$ cat src/rtl/servo_pwm_decoder.sv
// Servo PWM decoder: measures high time and period of a servo pulse train in ticks, recovers code = high_ticks-1.
// Latency: valid 3 clk after pwm_in rise (3+FILT_LEN with glitch filter); outputs hold between frames.
// Backpressure: none; valid is a one-clk strobe with no ready. Optional filter: define PWM_GLITCH_FILTER_EN.
module servo_pwm_decoder #(
  parameter int CLK_DIV      = 25000,
  parameter int PERIOD_TICKS = 80,
  parameter int PERIOD_TOL   = 2,
  parameter int CNT_W        = 8,
  parameter int FILT_LEN     = 4
) (
  input  logic             clk,
  input  logic             rst,
  input  logic             pwm_in,
  output logic [2:0]       code,
  output logic [CNT_W-1:0] high_ticks,
  output logic [CNT_W-1:0] period_ticks,
  output logic             valid,
  output logic             err,
  output logic             lost
);

  localparam int PW = (CLK_DIV > 1) ? $clog2(CLK_DIV) : 1;
  localparam logic [PW-1:0] PRE_LAST = PW'(CLK_DIV - 1);
  localparam logic [CNT_W-1:0] CNT_MAX = '1;
  localparam logic [CNT_W:0] PER_MIN = (CNT_W+1)'(PERIOD_TICKS - PERIOD_TOL);
  localparam logic [CNT_W:0] PER_MAX = (CNT_W+1)'(PERIOD_TICKS + PERIOD_TOL);
  localparam logic [CNT_W:0] HI_MAX  = (CNT_W+1)'(8);
  // If 2*PERIOD_TICKS does not fit the counter, time out at saturation instead.
  localparam int TO_INT = (2 * PERIOD_TICKS > (2 ** CNT_W) - 1) ? (2 ** CNT_W) - 1 : 2 * PERIOD_TICKS;
  localparam logic [CNT_W:0] TO_LIM = (CNT_W+1)'(TO_INT);

  localparam logic [1:0] ST_IDLE = 2'd0;
  localparam logic [1:0] ST_HIGH = 2'd1;
  localparam logic [1:0] ST_LOW  = 2'd2;

  // Elaboration-time guard against parameter sets the datapath cannot represent.
  if (CLK_DIV < 1 || CNT_W < 4 || FILT_LEN < 1 || PERIOD_TOL < 0 || PERIOD_TICKS <= PERIOD_TOL) begin : g_bad_params
    $error("servo_pwm_decoder: invalid parameter set");
  end

  logic          sync1, sync2;
  logic          lvl, lvl_d;
  logic          rise, fall;
  logic [PW-1:0] presc;
  logic          tick;
  logic [1:0]    state;
  logic [CNT_W-1:0] hi_cnt, per_cnt;
  logic [CNT_W-1:0] hi_inc, per_inc;
  logic          timeout;
  logic          frame_err;
  logic [2:0]    code_nxt;

  // Two-flop synchronizer for the asynchronous pin.
  always_ff @(posedge clk) begin
    if (rst) begin
      sync1 <= 1'b0;
      sync2 <= 1'b0;
    end else begin
      sync1 <= pwm_in;
      sync2 <= sync1;
    end
  end

`ifdef PWM_GLITCH_FILTER_EN
  localparam int FW = (FILT_LEN > 1) ? $clog2(FILT_LEN) : 1;
  localparam logic [FW-1:0] FILT_LAST = FW'(FILT_LEN - 1);
  logic          filt_lvl;
  logic [FW-1:0] filt_cnt;

  // Filtered level follows the synchronizer only after FILT_LEN stable cycles.
  always_ff @(posedge clk) begin
    if (rst) begin
      filt_lvl <= 1'b0;
      filt_cnt <= '0;
    end else if (sync2 == filt_lvl) begin
      filt_cnt <= '0;
    end else if (filt_cnt == FILT_LAST) begin
      filt_lvl <= sync2;
      filt_cnt <= '0;
    end else begin
      filt_cnt <= filt_cnt + FW'(1);
    end
  end

  assign lvl = filt_lvl;
`else
  assign lvl = sync2;
`endif

  // Previous level for edge detection.
  always_ff @(posedge clk) begin
    if (rst) lvl_d <= 1'b0;
    else     lvl_d <= lvl;
  end

  assign rise = lvl & ~lvl_d;
  assign fall = ~lvl & lvl_d;

  // Free-running measurement prescaler.
  always_ff @(posedge clk) begin
    if (rst)                 presc <= '0;
    else if (presc == PRE_LAST) presc <= '0;
    else                     presc <= presc + PW'(1);
  end

  assign tick = (presc == PRE_LAST);

  // Counter values including this cycle's tick, so a tick coincident with an edge lands in the old state.
  always_comb begin
    hi_inc  = hi_cnt;
    per_inc = per_cnt;
    if (tick && (state == ST_HIGH) && (hi_cnt != CNT_MAX))
      hi_inc = hi_cnt + CNT_W'(1);
    if (tick && ((state == ST_HIGH) || (state == ST_LOW)) && (per_cnt != CNT_MAX))
      per_inc = per_cnt + CNT_W'(1);
  end

  assign timeout   = (state != ST_IDLE) && ({1'b0, per_inc} >= TO_LIM);
  assign frame_err = ({1'b0, per_inc} < PER_MIN) || ({1'b0, per_inc} > PER_MAX) ||
                     (hi_inc == '0) || ({1'b0, hi_inc} > HI_MAX);
  // hi in 1..8 maps to 0..7; the low three bits minus one wrap 8 to 7.
  assign code_nxt  = hi_inc[2:0] - 3'd1;

  // Measurement FSM and published outputs.
  always_ff @(posedge clk) begin
    if (rst) begin
      state        <= ST_IDLE;
      hi_cnt       <= '0;
      per_cnt      <= '0;
      code         <= '0;
      high_ticks   <= '0;
      period_ticks <= '0;
      valid        <= 1'b0;
      err          <= 1'b0;
      lost         <= 1'b0;
    end else begin
      valid   <= 1'b0;
      hi_cnt  <= hi_inc;
      per_cnt <= per_inc;
      case (state)
        ST_IDLE: begin
          hi_cnt  <= '0;
          per_cnt <= '0;
          if (rise) state <= ST_HIGH;
        end
        ST_HIGH: begin
          if (timeout) begin
            lost    <= 1'b1;
            state   <= ST_IDLE;
            hi_cnt  <= '0;
            per_cnt <= '0;
          end else if (fall) begin
            state <= ST_LOW;
          end
        end
        ST_LOW: begin
          if (timeout) begin
            lost    <= 1'b1;
            state   <= ST_IDLE;
            hi_cnt  <= '0;
            per_cnt <= '0;
          end else if (rise) begin
            valid        <= 1'b1;
            high_ticks   <= hi_inc;
            period_ticks <= per_inc;
            err          <= frame_err;
            if (!frame_err) code <= code_nxt;
            lost         <= 1'b0;
            hi_cnt       <= '0;
            per_cnt      <= '0;
            state        <= ST_HIGH;
          end
        end
        default: begin
          state   <= ST_IDLE;
          hi_cnt  <= '0;
          per_cnt <= '0;
        end
      endcase
    end
  end

endmodule

$ cat config.mk
export PLATFORM = ihp-sg13g2
export DESIGN_NAME = servo_pwm_decoder
export DESIGN_NICKNAME = d
export VERILOG_FILES = /design/src/rtl/servo_pwm_decoder.sv
export SDC_FILE = /design/constraint.sdc
export NUM_CORES = 1
export LEC_CHECK = 0
export ABC_AREA = 1
export BUFFER_PORTS_ARGS = -buffer_cell sg13g2_buf_2
export CORE_UTILIZATION = 59
export CTS_BUF_LIST = sg13g2_buf_4 sg13g2_buf_8 sg13g2_buf_16
export CTS_CLUSTER_SIZE = 7
export DETAILED_ROUTE_END_ITERATION = 6
export GPL_TIMING_DRIVEN = 0
export PLACE_DENSITY = 0.81
export SYNTH_ARGS = -nofsm -noshare
export SYNTH_HDL_FRONTEND = slang
export SYNTH_SLANG_ARGS = --single-unit
$ cat constraint.sdc
create_clock -name clk -period 1.92 [get_ports clk]
set_input_delay 0.096 -clock clk [delete_from_list [all_inputs] [get_ports clk]]
set_output_delay 0.096 -clock clk [all_outputs]
set_load 0.01 [all_outputs]
$ cat ihp-sg13g2_excerpts/config.mk
# Some lines of ihp-sg13g2/config.mk
# A value set with ?= is a default, which the design's own settings replace.
export DONT_USE_CELLS += \
sg13g2_lgcp_1 \
sg13g2_sighold \
sg13g2_slgcp_1 \
sg13g2_dfrbp_2
export MIN_ROUTING_LAYER    ?= Metal2
export MAX_ROUTING_LAYER    ?= Metal5
$ cat ihp-sg13g2_excerpts/tech.lef
# Some lines of ihp-sg13g2/lef/sg13g2_tech.lef
LAYER Metal2
  TYPE ROUTING ;
  DIRECTION VERTICAL ;
  PITCH 0.48 ;
  WIDTH 0.20 ;
END Metal2
LAYER Metal3
  TYPE ROUTING ;
  DIRECTION HORIZONTAL ;
  PITCH 0.42 ;
  WIDTH 0.20 ;
END Metal3
LAYER Metal4
  TYPE ROUTING ;
  DIRECTION VERTICAL ;
  PITCH 0.48 ;
  WIDTH 0.20 ;
END Metal4
LAYER Metal5
  TYPE ROUTING ;
  DIRECTION HORIZONTAL ;
  PITCH 0.42 ;
  WIDTH 0.20 ;
END Metal5
# Some lines of ihp-sg13g2/lef/sg13g2_stdcell.lef
SITE CoreSite
  CLASS CORE ;
  SIZE 0.48 BY 3.78 ;
END CoreSite
$ cat ihp-sg13g2_excerpts/setRC.tcl
# Some lines of ihp-sg13g2/setRC.tcl
# Resistance in kohm and capacitance in pF, per um of wire. Final timing uses extracted values instead.
set_layer_rc -layer Metal2 -resistance 2.53519E-03 -capacitance 1.69121E-04
set_layer_rc -layer Metal3 -resistance 1.54329E-03 -capacitance 1.82832E-04
set_layer_rc -layer Metal4 -resistance 6.31424E-04 -capacitance 1.66454E-04
set_layer_rc -layer Metal5 -resistance 6.84051E-04 -capacitance 8.57431E-05
set_wire_rc -signal -resistance 2.07259E-03 -capacitance 1.73072E-04
set_wire_rc -clock -resistance 2.48603E-03 -capacitance 1.44812E-04
$ cat ihp-sg13g2_excerpts/cells.lib
/* An excerpt, not the whole library; the values are those that the flow read. It holds, for a
   selection of cell families, the type with the most instances after synthesis (run 1). It also
   covers part of the worst setup path after layout (run 1). Delay tables are given for some arcs of
   that path. Everything else is left out. */
/* ihp-sg13g2/lib/sg13g2_stdcell_typ_1p20V_25C.lib */
library (sg13g2_stdcell_typ_1p20V_25C) {
  delay_model : table_lookup;
  capacitive_load_unit (1,pf);
  leakage_power_unit : "1pW";
  time_unit : "1ns";
  voltage_unit : "1V";
  nom_temperature : 25;
  nom_voltage : 1.2;
  operating_conditions (sg13g2_stdcell_typ_1p20V_25C) {
    process : 1;
    temperature : 25;
    voltage : 1.2;
  }
  lu_table_template (TIMING_DELAY_7x7ds1) {
    variable_1 : input_net_transition;
    variable_2 : total_output_net_capacitance;
  }
  cell (sg13g2_a21oi_1) {
    area : 9.072;
    cell_leakage_power : 114.477;
    pin (Y) {
      direction : "output";
      function : "!((A1*A2)+B1)";
    }
    pin (A1) {
      direction : "input";
      capacitance : 0.00301392;
    }
    pin (A2) {
      direction : "input";
      capacitance : 0.00304949;
    }
    pin (B1) {
      direction : "input";
      capacitance : 0.00287829;
    }
  }
  cell (sg13g2_dfrbpq_1) {
    area : 48.9888;
    cell_leakage_power : 510.516;
    pin (Q) {
      direction : "output";
      function : "IQ";
    }
    pin (CLK) {
      direction : "input";
      capacitance : 0.00276968;
    }
    pin (D) {
      direction : "input";
      capacitance : 0.00141962;
    }
    pin (RESET_B) {
      direction : "input";
      capacitance : 0.00508666;
    }
    ff (IQ,IQN) {
      clear : "RESET_B'";
      clocked_on : "CLK";
      next_state : "D";
    }
  }
  cell (sg13g2_inv_1) {
    area : 5.4432;
    cell_leakage_power : 63.0032;
    pin (Y) {
      direction : "output";
      function : "!(A)";
      timing () {
        related_pin : "A";
        timing_sense : negative_unate;
        timing_type : combinational;
        cell_fall (TIMING_DELAY_7x7ds1) {
          index_1 ("0.0186, 0.0966, 0.174, 0.3294, 0.6408, 1.263, 2.5074");
          index_2 ("0.001, 0.0234, 0.039, 0.0648, 0.108, 0.18, 0.3");
          values ( \
            "0.0198838, 0.0721482, 0.106608, 0.163526, 0.258838, 0.417664, 0.68239", \
            "0.0396842, 0.11785, 0.155482, 0.21366, 0.309006, 0.467732, 0.732414", \
            "0.0504068, 0.151895, 0.196172, 0.259858, 0.357974, 0.517016, 0.781368", \
            "0.0639681, 0.20284, 0.259958, 0.33725, 0.447722, 0.613551, 0.87889", \
            "0.0825663, 0.278092, 0.355484, 0.457674, 0.59548, 0.788178, 1.07181", \
            "0.10692, 0.382434, 0.493138, 0.633677, 0.820791, 1.06594, 1.40599", \
            "0.138582, 0.518518, 0.678865, 0.883179, 1.1421, 1.4823, 1.92415" \
          );
        }
      }
    }
    pin (A) {
      direction : "input";
      capacitance : 0.00286745;
    }
  }
  cell (sg13g2_nand2_1) {
    area : 7.2576;
    cell_leakage_power : 81.2456;
    pin (Y) {
      direction : "output";
      function : "!(A*B)";
    }
    pin (A) {
      direction : "input";
      capacitance : 0.00288593;
    }
    pin (B) {
      direction : "input";
      capacitance : 0.00297812;
    }
  }
  cell (sg13g2_nand2_2) {
    area : 10.8864;
    pin (Y) {
      direction : "output";
      function : "!(A*B)";
      timing () {
        related_pin : "B";
        timing_sense : negative_unate;
        timing_type : combinational;
        cell_fall (TIMING_DELAY_7x7ds1) {
          index_1 ("0.0186, 0.0966, 0.174, 0.3294, 0.6408, 1.263, 2.5074");
          index_2 ("0.001, 0.0468, 0.078, 0.1296, 0.216, 0.36, 0.6");
          values ( \
            "0.0335398, 0.133185, 0.199677, 0.309473, 0.493418, 0.799786, 1.31017", \
            "0.0573555, 0.170153, 0.237361, 0.347459, 0.53152, 0.838136, 1.34871", \
            "0.0707263, 0.201703, 0.271956, 0.383336, 0.567648, 0.874229, 1.38559", \
            "0.0874377, 0.253501, 0.332187, 0.450887, 0.638709, 0.946017, 1.45676", \
            "0.109149, 0.33448, 0.431088, 0.567201, 0.771483, 1.08904, 1.60204", \
            "0.141235, 0.454795, 0.580609, 0.752435, 0.993675, 1.34648, 1.8855", \
            "0.190172, 0.620193, 0.797667, 1.02807, 1.33693, 1.76615, 2.37824" \
          );
        }
      }
    }
    pin (A) {
      direction : "input";
      capacitance : 0.00559162;
    }
    pin (B) {
      direction : "input";
      capacitance : 0.00571313;
    }
  }
  cell (sg13g2_nor2_1) {
    area : 7.2576;
    cell_leakage_power : 82.9235;
    pin (Y) {
      direction : "output";
      function : "!(A+B)";
    }
    pin (A) {
      direction : "input";
      capacitance : 0.00304068;
    }
    pin (B) {
      direction : "input";
      capacitance : 0.00291906;
    }
  }
  cell (sg13g2_nor2_2) {
    area : 10.8864;
    pin (Y) {
      direction : "output";
      function : "!(A+B)";
      timing () {
        related_pin : "B";
        timing_sense : negative_unate;
        timing_type : combinational;
        cell_rise (TIMING_DELAY_7x7ds1) {
          index_1 ("0.0186, 0.0966, 0.174, 0.3294, 0.6408, 1.263, 2.5074");
          index_2 ("0.001, 0.0234, 0.039, 0.0648, 0.108, 0.18, 0.3");
          values ( \
            "0.0310609, 0.0993172, 0.144975, 0.219761, 0.344584, 0.552478, 0.899323", \
            "0.0515849, 0.133242, 0.179925, 0.255235, 0.380412, 0.588677, 0.935714", \
            "0.062146, 0.161613, 0.212425, 0.289809, 0.415365, 0.623506, 0.970105", \
            "0.0767924, 0.204997, 0.266687, 0.354271, 0.486423, 0.696637, 1.04305", \
            "0.0960221, 0.26652, 0.346924, 0.456857, 0.612191, 0.839146, 1.19266", \
            "0.121341, 0.34647, 0.454533, 0.599503, 0.797765, 1.07213, 1.46405", \
            "0.153764, 0.45101, 0.594452, 0.790402, 1.05603, 1.41106, 1.90204" \
          );
        }
      }
    }
    pin (A) {
      direction : "input";
      capacitance : 0.00580332;
    }
    pin (B) {
      direction : "input";
      capacitance : 0.00560432;
    }
  }
}
== Yosys cells after proc, flatten, opt, wreduce, memory -nomap -nowiden ==
Cells that the tools add are included.
Cells by class
  equal/unequal tests: 8
  order comparisons: 4
  muxes and demuxes: 20
  bitwise logic cells: 7
  add/subtract/negate cells: 4
  reduce and logical (&&, ||, !) cells: 18
Operator list (number)
  8-bit 2-to-1 mux: 8
  8-bit case mux with 2 select lines: 2
  8-bit by 1-bit adder with 8-bit output, second input constant: 2
  8-bit inequality test, second input constant: 2
  15-bit by 1-bit adder with 15-bit output, second input constant: 1
  15-bit equality test, second input constant: 1
  8-bit >= comparator, second input constant: 1
  8-bit by 4-bit > comparator with 1-bit output, second input constant: 1
  8-bit by 7-bit > comparator with 1-bit output, second input constant: 1
  8-bit zero test: 1
  8-bit by 7-bit less-than comparator with 1-bit output, second input constant: 1
  2-bit 2-to-1 mux: 4
  3-bit inequality test, second input constant: 2
  2-bit case mux with 3 select lines: 1
  3-bit AND reduction: 2
  1-bit logical AND: 5
  1-bit NOT: 5
  1-bit logical OR: 4
  1-bit 2-to-1 mux: 4
  4-bit AND reduction: 1
  2-bit nonzero test: 2
  3-bit OR reduction: 1
  3-bit by 1-bit subtractor with 3-bit output, second input constant: 1
  1-bit bitwise AND: 2
  6 further kinds: 6
Word-level totals
  output and inout bits: 22
  logic and storage cells: 74
  flip-flop bits (word level): 58
  input port bits: 3

== Longest topological paths before layout ==
Gate-level depths: netlist (run 1).
  depth after elaboration: 11
  depth in mapped cells: 18
  gate-level depth less buffers: 18

== Least setup slack after synthesis (run 1) ==
OpenSTA, ideal clock, no wires.
  path kind: flip-flop to flip-flop
  from: register presc[1]
  to: register high_ticks[6]
  data arrival time: 1.369 ns
  path slack: 0.429 ns
  cell stages (with the launch flop): 16
  required time: 1.798 ns
  cells stage by stage: dfrbpq_1 > nand3_1 > nor2_1 > nand3_1 > nor2_1 > nand3_1 > nor2_2 > nand2_2 > xor2_1 > nand2_2 > nand2_2 > nand2_2 > buf_8 > nor2_1 > a21oi_1 > nor2_1
Between the ends
  cells in the longest elaborated chain, start to end: 8
Ends and longest elaborated chain
  from (decl): line 44  | logic [PW-1:0] presc;
  from (signal assigned): line 103  | else presc <= presc + PW'(1);
  15-bit equality test *: line 106  | assign tick = (presc == PRE_LAST);
  1-bit logical AND (2 in a row): line 114  | if (tick && ((state == ST_HIGH) || (state == ST_LOW)) && (per_cnt != CNT_MAX))
  8-bit 2-to-1 mux: line 114
  8-bit >= comparator: line 118  | assign timeout = (state != ST_IDLE) && ({1'b0, per_inc} >= TO_LIM);
  1-bit logical AND: line 118
  1-bit NOT (no source line)
  3-bit AND reduction (no source line)
  to (signal assigned): line 164  | high_ticks <= hi_inc;
  to (decl): line 15  | output logic [CNT_W-1:0] high_ticks,
Mark *: on every way between the ends. The rest lies on a longest branch, timed or not.
A chain may end at the register's enable or synchronous reset.

== Worst setup path in the final report (run 1) ==
  from: register state[0]
  to: register high_ticks[1]
Between the ends
  cells in the longest elaborated chain, start to end: 9
Ends and longest elaborated chain
  from (decl): line 46  | logic [1:0] state;
  from (signal assigned): line 127  | state <= ST_IDLE;
  from (signal assigned): line 144  | if (rise) state <= ST_HIGH;
  from (signal assigned): line 149  | state <= ST_IDLE;
  2-bit by 1-bit equality test with 1-bit output or 2-bit equality test (tied branches): line 112, 114, 140
  1-bit logical OR: line 114
  1-bit logical AND (2 in a row): line 114
  8-bit 2-to-1 mux: line 114
  8-bit >= comparator: line 118
  1-bit logical AND: line 118
  1-bit NOT (no source line)
  3-bit AND reduction (no source line)
Parallel ways exist; a longest one is shown, timed or not.

== Cells and area after synthesis (run 1), for the excerpt's cell types ==
Cells by type
  nor2_1: number 80, area 580.6 um2
  nand2_1: number 62, area 450.0 um2
  dfrbpq_1: number 58, area 2841.4 um2
  inv_1: number 51, area 277.6 um2
  a21oi_1: number 25, area 226.8 um2
  nand2_2: number 11, area 119.8 um2
  nor2_2: number 7, area 76.2 um2
  types not in the excerpt (15): number 91, area 941.7 um2
  all cells: number 385, area 5514.0 um2

== Slew, load and delay along the final worst setup path (run 1) ==
With extracted wires. A load is pins plus wire; the timer also models wire resistance, so a delay can differ from the table's value at that load.
Launch
  path kind: flip-flop to flip-flop
  clock arrival at the launching flip-flop: 0.4534 ns
Arc by arc
  dfrbpq_1: arc CLK->Q, edge in and out rise->fall, wire delay to the input 0.0000 ns, slew at the input 0.0335 ns, load 0.0179 pF, arc delay 0.2028 ns, arrival at the output 0.6562 ns
  inv_1: arc A->Y, edge in and out fall->rise, wire delay to the input 0.0001 ns, slew at the input 0.0628 ns, load 0.0042 pF, arc delay 0.0425 ns, arrival at the output 0.6989 ns
  nand2_1: arc A->Y, edge in and out rise->fall, wire delay to the input 0.0000 ns, slew at the input 0.0331 ns, load 0.0178 pF, arc delay 0.1075 ns, arrival at the output 0.8064 ns
  nand2_1: arc A->Y, edge in and out fall->rise, wire delay to the input 0.0001 ns, slew at the input 0.1122 ns, load 0.0235 pF, arc delay 0.1365 ns, arrival at the output 0.9430 ns
  inv_1: arc A->Y, edge in and out rise->fall, wire delay to the input 0.0003 ns, slew at the input 0.1127 ns, load 0.0040 pF, arc delay 0.0531 ns, arrival at the output 0.9964 ns
  nor2_1: arc B->Y, edge in and out fall->rise, wire delay to the input 0.0000 ns, slew at the input 0.0352 ns, load 0.0052 pF, arc delay 0.0656 ns, arrival at the output 1.0620 ns
  nand3_1: arc A->Y, edge in and out rise->fall, wire delay to the input 0.0000 ns, slew at the input 0.0664 ns, load 0.0141 pF, arc delay 0.1431 ns, arrival at the output 1.2051 ns
  nor2_2: arc A->Y, edge in and out fall->rise, wire delay to the input 0.0002 ns, slew at the input 0.1391 ns, load 0.0073 pF, arc delay 0.0920 ns, arrival at the output 1.2974 ns
  nand2_2: arc B->Y, edge in and out rise->fall, wire delay to the input 0.0001 ns, slew at the input 0.0586 ns, load 0.0162 pF, arc delay 0.0810 ns, arrival at the output 1.3784 ns
  xor2_1: arc B->X, edge in and out fall->rise, wire delay to the input 0.0002 ns, slew at the input 0.0611 ns, load 0.0146 pF, arc delay 0.1471 ns, arrival at the output 1.5257 ns
  nand2_2: arc B->Y, edge in and out rise->fall, wire delay to the input 0.0002 ns, slew at the input 0.1456 ns, load 0.0090 pF, arc delay 0.0874 ns, arrival at the output 1.6134 ns
  nand2_2: arc A->Y, edge in and out fall->rise, wire delay to the input 0.0000 ns, slew at the input 0.0508 ns, load 0.0281 pF, arc delay 0.0728 ns, arrival at the output 1.6862 ns
  nand2_2: arc A->Y, edge in and out rise->fall, wire delay to the input 0.0006 ns, slew at the input 0.0861 ns, load 0.0344 pF, arc delay 0.1321 ns, arrival at the output 1.8189 ns
  buf_8: arc A->X, edge in and out fall->fall, wire delay to the input 0.0002 ns, slew at the input 0.1355 ns, load 0.0242 pF, arc delay 0.1210 ns, arrival at the output 1.9401 ns
  buf_16: arc A->X, edge in and out fall->fall, wire delay to the input 0.0004 ns, slew at the input 0.0286 ns, load 0.0585 pF, arc delay 0.0779 ns, arrival at the output 2.0184 ns
  nor2_2: arc A->Y, edge in and out fall->rise, wire delay to the input 0.0004 ns, slew at the input 0.0265 ns, load 0.0113 pF, arc delay 0.0728 ns, arrival at the output 2.0916 ns
  a21oi_2: arc B1->Y, edge in and out rise->fall, wire delay to the input 0.0002 ns, slew at the input 0.0709 ns, load 0.0135 pF, arc delay 0.0525 ns, arrival at the output 2.1443 ns
  nor2_2: arc B->Y, edge in and out fall->rise, wire delay to the input 0.0003 ns, slew at the input 0.0640 ns, load 0.0024 pF, arc delay 0.0478 ns, arrival at the output 2.1925 ns
At the end point
  data arrival time: 2.1925 ns
  required time: 2.2562 ns
  path slack: 0.0637 ns

==> flow_metrics.tcl, run 1 <==
set metrics [dict create \
    num_rows 25 \
    worst_slew_margin_rel_pct 86.9 \
    crit_chain "inv_1 -> nand2_1 -> nand2_1 -> inv_1 -> nor2_1 -> nand3_1 -> nor2_2 -> nand2_2 -> xor2_1 -> nand2_2 -> nand2_2 -> nand2_2 -> buf_8 -> buf_16 -> nor2_2 -> a21oi_2 -> nor2_2" \
    clock_latency_ns 0.46 \
    tightestPinTransition_ns 0.329 \
    timing.final.max_slew_violations 0 \
    cts_tree "built" \
    wirelength_um 10600 \
    drive_gt1_share_pct 22.4 \
    clock_sinks 58 \
    core_um2 9070 \
    fp.dieW_um 132 \
    via_per_inst 5.29 \
    antenna_left 0 \
    start_util_pct 60.8 \
    syn_avg_cell_area_um2 14.3 \
    firstDrtPassIters 4 \
    grt_remaining_overflow 0 \
    hold_viol_final 0 \
    die_y_um 132 \
    synthCells 385 \
    ys_types 22 \
    nets 525 \
    cp-start-kind "flip-flop" \
    rsz0062_at_grt "yes" \
    fmax_mhz 539 \
    final_util_pct 82.0 \
    finalCritPeriodShare_pct 96.7 \
    finClkSkew_ns 0.00446 \
    ff2ff_setup_slack_ns 0.06 \
    max_stage_delay_ns 0.20 \
    period_minus_slack_ns 1.86 \
    synth_warnings 1 \
    grt_pass1_vias 2659 \
    n_antenna_cell 0 \
    grt_max_degree 17 \
    taps 0 \
    area_growth_pct 34.9 \
    post-place-ws_ns -0.0902 \
    violations "max-fanout violations" \
    synth_ff_type "dfrbpq_1" \
    wl_per_cell_um 20.2 \
    holdCritPathClass "input pin to flip-flop" \
    grt_pass1_wl_um 15700 \
    final_cell_mix "nor2_1, tiehi, inv_1, nand2_1, dfrbpq_1" \
    p_leak_nw 157 \
    path_delay_family "simple AND/OR/NAND/NOR gates" \
    synth_seq_cells 58 \
    pin_count 25 \
    fin_ws_ns 0.0637 \
    portBuffers 23 \
    num-fill-cells 347 \
    seq_area_frac_synth_pct 51.5 \
    power_density_nw_per_um2 464 \
    clockRootBuffer "buf_4" \
    crit_buf_inv 4 \
    crit_slowest_cell "dfrbpq_1" \
    clk_pin_slew_ns 0.03 \
    peakVddDrop_v 0.00891 \
    drtIter0Drc 150 \
    vias 2785 \
    drc 0 \
    drv_cap 0 \
    dieArea_um2 17300 \
    dpl.hpwl_um 6910 \
    power_mw 3.45 \
    grt_use_total_pct 8.11 \
    antenna_found_initial 0 \
    status "finished with violations" \
    setup_viol 0 \
    critical_path_class "flip-flop to flip-flop" \
    arrival_ns 2.19 \
    final_common_cell "nor2_1" \
    whs_ns 0.162 \
    drv_fanout 1 \
    end_kind "flip-flop" \
    cts-htree-levels 4 \
    path_common_cell "nand2_2" \
    clk_path_buf_depth 2 \
    crit_path_max_fanout 8 \
    crit_required_ns 2.26 \
    routabilityCongestion 0.471 \
    numCtsBuffers 17 \
    syn_area_um2 5510 \
]
-- worst min-delay path: stages --
cell           delay, ns
dlygate4sd3_1       0.34
buf_1               0.10
nor2_2              0.04
-- power breakdown --
group	internal (mW)	total [mW]	switching, mW
combinational	0.0208	0.0669	0.0461
clock	1.28	1.73	0.451
sequential	1.65	1.65	0.00365
-- what timing repair did --
item / in CTS / in global routing
endpoints found under the hold margin: 3 / 0
pin swaps: 2 / 21
hold buffers: 2 / 0
setup buffers: 4 / 24
endpoints found under the setup margin: 23 / 31
gates resized for setup: 3 / 50
-- cell usage after synthesis, types with 3 or more instances --
| master | n | area, um2 |
|---|---|---|
| a21oi_1 | 25 | 227 |
| buf_1 | 4 | 29.0 |
| buf_8 | 3 | 70.8 |
| dfrbpq_1 | 58 | 2840 |
| inv_1 | 51 | 278 |
| inv_2 | 4 | 29.0 |
| nand2_1 | 62 | 450 |
| nand2_2 | 11 | 120 |
| nand3_1 | 21 | 191 |
| nand4_1 | 3 | 32.7 |
| nor2_1 | 80 | 581 |
| nor2_2 | 7 | 76.2 |
| nor2b_1 | 7 | 63.5 |
| nor3_1 | 22 | 200 |
| nor3_2 | 3 | 49.0 |
| o21ai_1 | 10 | 90.7 |
| xnor2_1 | 7 | 102 |
-- final cells by class --
class	instances	area (um2)	area share, %
Clock inverter	6	32.7	0.439
Clock buffer	17	740	9.95
Timing Repair Buffer	61	608	8.17
Buffer	9	129	1.73
Multi-Input combinational cell	262	2340	31.4
Tie cell	58	421	5.66
Sequential cell	58	2860	38.4
Inverter	55	314	4.22
-- state kept, by name (all words and copies together), names as in the netlist --
register	count
per_cnt	8
state	2
presc	15
lvl_d	1
hi_cnt	8
sync1	1
lost	1
lvl	1
code	3
high_ticks	8
valid	1
period_ticks	8
err	1
-- metal layers --
layer	vias up	wire length [um]	track usage (%)
Metal2	1211	5610	20.9
Metal1	1468	-	-
Metal4	0	615	0.218
Metal5	-	0	0
Metal3	106	4400	12.5
-- stage by stage --
step / TNS [ns] / std cells / area, um2
2_1_floorplan: 0 / 442 / 5930
3_3_place_gp: 0 / 465 / 6140
3_5_place_dp: -1.14 / 473 / 6190
4_1_cts: -0.00499 / 502 / 7030
5_1_grt: -1.13 / 526 / 7440
6_report: 0 / 526 / 7440
-- worst paths after layout --
| check | start | endpoint | cells past startpoint |
|---|---|---|---|
| hold / removal | rst | high_ticks[5] | 3 |
| setup reg to reg | state[0] | high_ticks[1] | 17 |
| setup / recovery | state[0] | high_ticks[1] | 17 |
| hold reg to reg | sync1 | lvl | 1 |
-- logic make-up after synthesis --
group / share of synthesized area (%)
simple gates: 32.4
buf+inv: 7.80
flops: 51.5
compound gates: 5.76
xor+xnor: 2.37
other cells: 0.132
No activity file was read; power rests on OpenSTA's default activity.
==> inputs of run 2 (changes only) <==
- ABC_AREA: 1 -> not set
- PLACE_DENSITY: 0.81 -> 0.82
==> flow_metrics.tcl, run 2 <==
set metrics [dict create \
    ys_types 27 \
    finClkSkew_ns 0.00471 \
    clk_path_buf_depth 2 \
    hold_viol_final 0 \
    holdCritPathClass "input pin to flip-flop" \
    metal3_length_um 3720 \
    grt_use_total_pct 8.32 \
    crit_required_ns 2.24 \
    clk_pin_slew_ns 0.03 \
    grt_remaining_overflow 0 \
    tightestPinTransition_ns 0.352 \
    taps 0 \
    vias 2359 \
    nets 420 \
    syn_avg_cell_area_um2 17.4 \
    seq_area_frac_synth_pct 55.0 \
    firstDrtPassIters 4 \
    synthCells 297 \
    synth_top_area_share_pct 55.0 \
    peakVddDrop_v 0.00688 \
    wl_per_cell_um 22.0 \
    antenna_left 0 \
    period_minus_slack_ns 1.79 \
    synth.most_common_cell "dfrbpq_1" \
    clock_latency_ns 0.45 \
    fmax_mhz 560 \
    synthXorXnorAreaFrac_pct 7.58 \
    drc 0 \
    dieArea_um2 16500 \
    drv_fanout 1 \
    arrival_ns 2.10 \
    antenna_found_initial 0 \
    die_y_um 129 \
    status "finished with violations" \
    final_util_pct 80.5 \
    combPwrFrac_pct 2.1 \
    numCtsBuffers 17 \
    largest_reg_flops 15 \
    wl_metal4_um 289 \
    pin_count 25 \
    synth_comb_area_leader "simple AND/OR/NAND/NOR gates" \
    grt_max_degree 17 \
    power_density_nw_per_um2 509 \
    grt_pass1_wl_um 14700 \
    yosysTopAreaCell "dfrbpq_1" \
    synth_ff_type "dfrbpq_1" \
    end_kind "flip-flop" \
    finalCritPeriodShare_pct 93.0 \
    p_clk_share_pct 50.0 \
    clock_sinks 58 \
    power.switching_mw 0.506 \
    synth-simple-area-share_pct 28.6 \
    crit_path_max_fanout 8 \
    violations "max-fanout violations" \
    p_sw_share_pct 14.6 \
    routabilityCongestion 0.469 \
    num_rows 24 \
    core_um2 8450 \
    drv_cap 0 \
    grt_pass1_vias 2320 \
    p_leak_nw 151 \
    fp.dieW_um 129 \
    synth_mux_area_share_pct 1.40 \
    dpl.hpwl_um 6370 \
    cp-start-kind "flip-flop" \
    p_int_mw 2.95 \
    highest_layer "Metal4" \
    synth_compound_area_share_pct 4.18 \
    drtIter0Drc 130 \
    clockRootBuffer "buf_4" \
    start_util_pct 61.2 \
    portBuffers 24 \
    n_antenna_cell 0 \
    final_cell_mix "dfrbpq_1, tiehi, nor2_1, buf_2, nand2_1" \
    drive_gt1_share_pct 13.8 \
    wl_metal2_um 5260 \
    p_seq_share_pct 48.0 \
    area_growth_pct 31.5 \
    synth_area_leaders "dfrbpq_1, nor2_1, xnor2_1" \
    critical_path_class "flip-flop to flip-flop" \
    via_per_inst 5.60 \
    whs_ns 0.179 \
    synth_seq_cells 58 \
    timing.final.max_slew_violations 0 \
    worst_slew_margin_rel_pct 86.0 \
    cts_tree "built" \
    power_mw 3.46 \
    synthTopCellsByCount "dfrbpq_1, nor2_1, nand2_1" \
    wirelength_um 9270 \
    setup_viol 0 \
    synth_warnings 1 \
    top_register "presc" \
    syn_area_um2 5170 \
    cts-htree-levels 4 \
]
## run 2: cell count changes in the layout (fill, tap and decap cells not counted), sizes merged, moves of 11 or more
cell,change
a21oi,-12
buf,-15
nand2,-53
nor2,-39
xor2,+11
inv,-43
## run 2: repair_timing
| item | CTS | global route |
|---|---|---|
| gates cloned | 0 | 0 |
| setup buffers | 9 | 0 |
| hold endpoints to repair | 12 | 0 |
| pin swaps | 4 | 1 |
| hold buffers | 2 | 0 |
| setup endpoints to repair | 30 | 20 |
| resized for setup | 2 | 5 |
## run 2: power groups by stage
stage	registers [mW]	clock network (mW)	logic [mW]
after CTS	1.66	1.75	0.0683
after detailed placement	1.68	0	0.0644
after floorplan	1.67	0	0.0450
final	1.66	1.73	0.0720
after global placement	1.67	0	0.0592
after global routing	1.66	1.80	0.0810
## run 2: through the flow
step | setup TNS, ns | setup slack (ns) | std cells | cell area, um2
after floorplan | 0 | 0.171 | 354 | 5580
after global placement | -2.57 | -0.269 | 378 | 5800
after detailed placement | -5.61 | -0.381 | 388 | 5870
after CTS | 0 | 0.0500 | 422 | 6790
after global routing | -0.128 | -0.0323 | 421 | 6800
final | 0 | 0.135 | 421 | 6800
## run 2: per-layer routing
| metal | vias up | global-route usage [%] |
|---|---|---|
| Metal1 | 1237 | - |
| Metal2 | 1074 | 22.5 |
| Metal3 | 48 | 11.9 |
| Metal4 | 0 | 0.173 |
| Metal5 | - | 0 |
## run 2: worst max-delay path, stage by stage, from the launching register on
cell and delay, ns:
dfrbpq_1 0.22, and3_1 0.15, buf_8 0.09, nand4_1 0.10, buf_4 0.11, nor4_2 0.17, o21ai_1 0.16, buf_1 0.13
nand3_1 0.11, buf_1 0.12, buf_2 0.15, nor2_1 0.06, nor3_1 0.08
## run 2: final timing paths
kind	startpoint	endpoint	slack, ns	depth (start not counted)
min reg2reg	sync1	lvl	0.27	1
min	pwm_in	sync1	0.18	3
max reg2reg	presc[0]	period_ticks[5]	0.13	12
max	presc[0]	period_ticks[5]	0.13	12
## run 2: area by class of cell
cell class / count / area (um2)
Multi-Input combinational cell: 215 / 2190
Clock buffer: 17 / 740
Tie cell: 58 / 421
Timing Repair Buffer: 45 / 421
Buffer: 10 / 88.9
Inverter: 12 / 65.3
Sequential cell: 58 / 2840
Clock inverter: 6 / 32.7
Fill cell: 328 / 1650
## run 2: kinds of logic (layout without fill, tap and decap cells)
family / count (synthesis) / in the layout
xor gates and xnor gates: 27 / 27
other: 1 / 58
buffers and inverters: 23 / 90
DFF: 58 / 58
and+or+nand+nor: 162 / 162
muxes: 4 / 4
AOI/OAI and AO/OA: 22 / 22
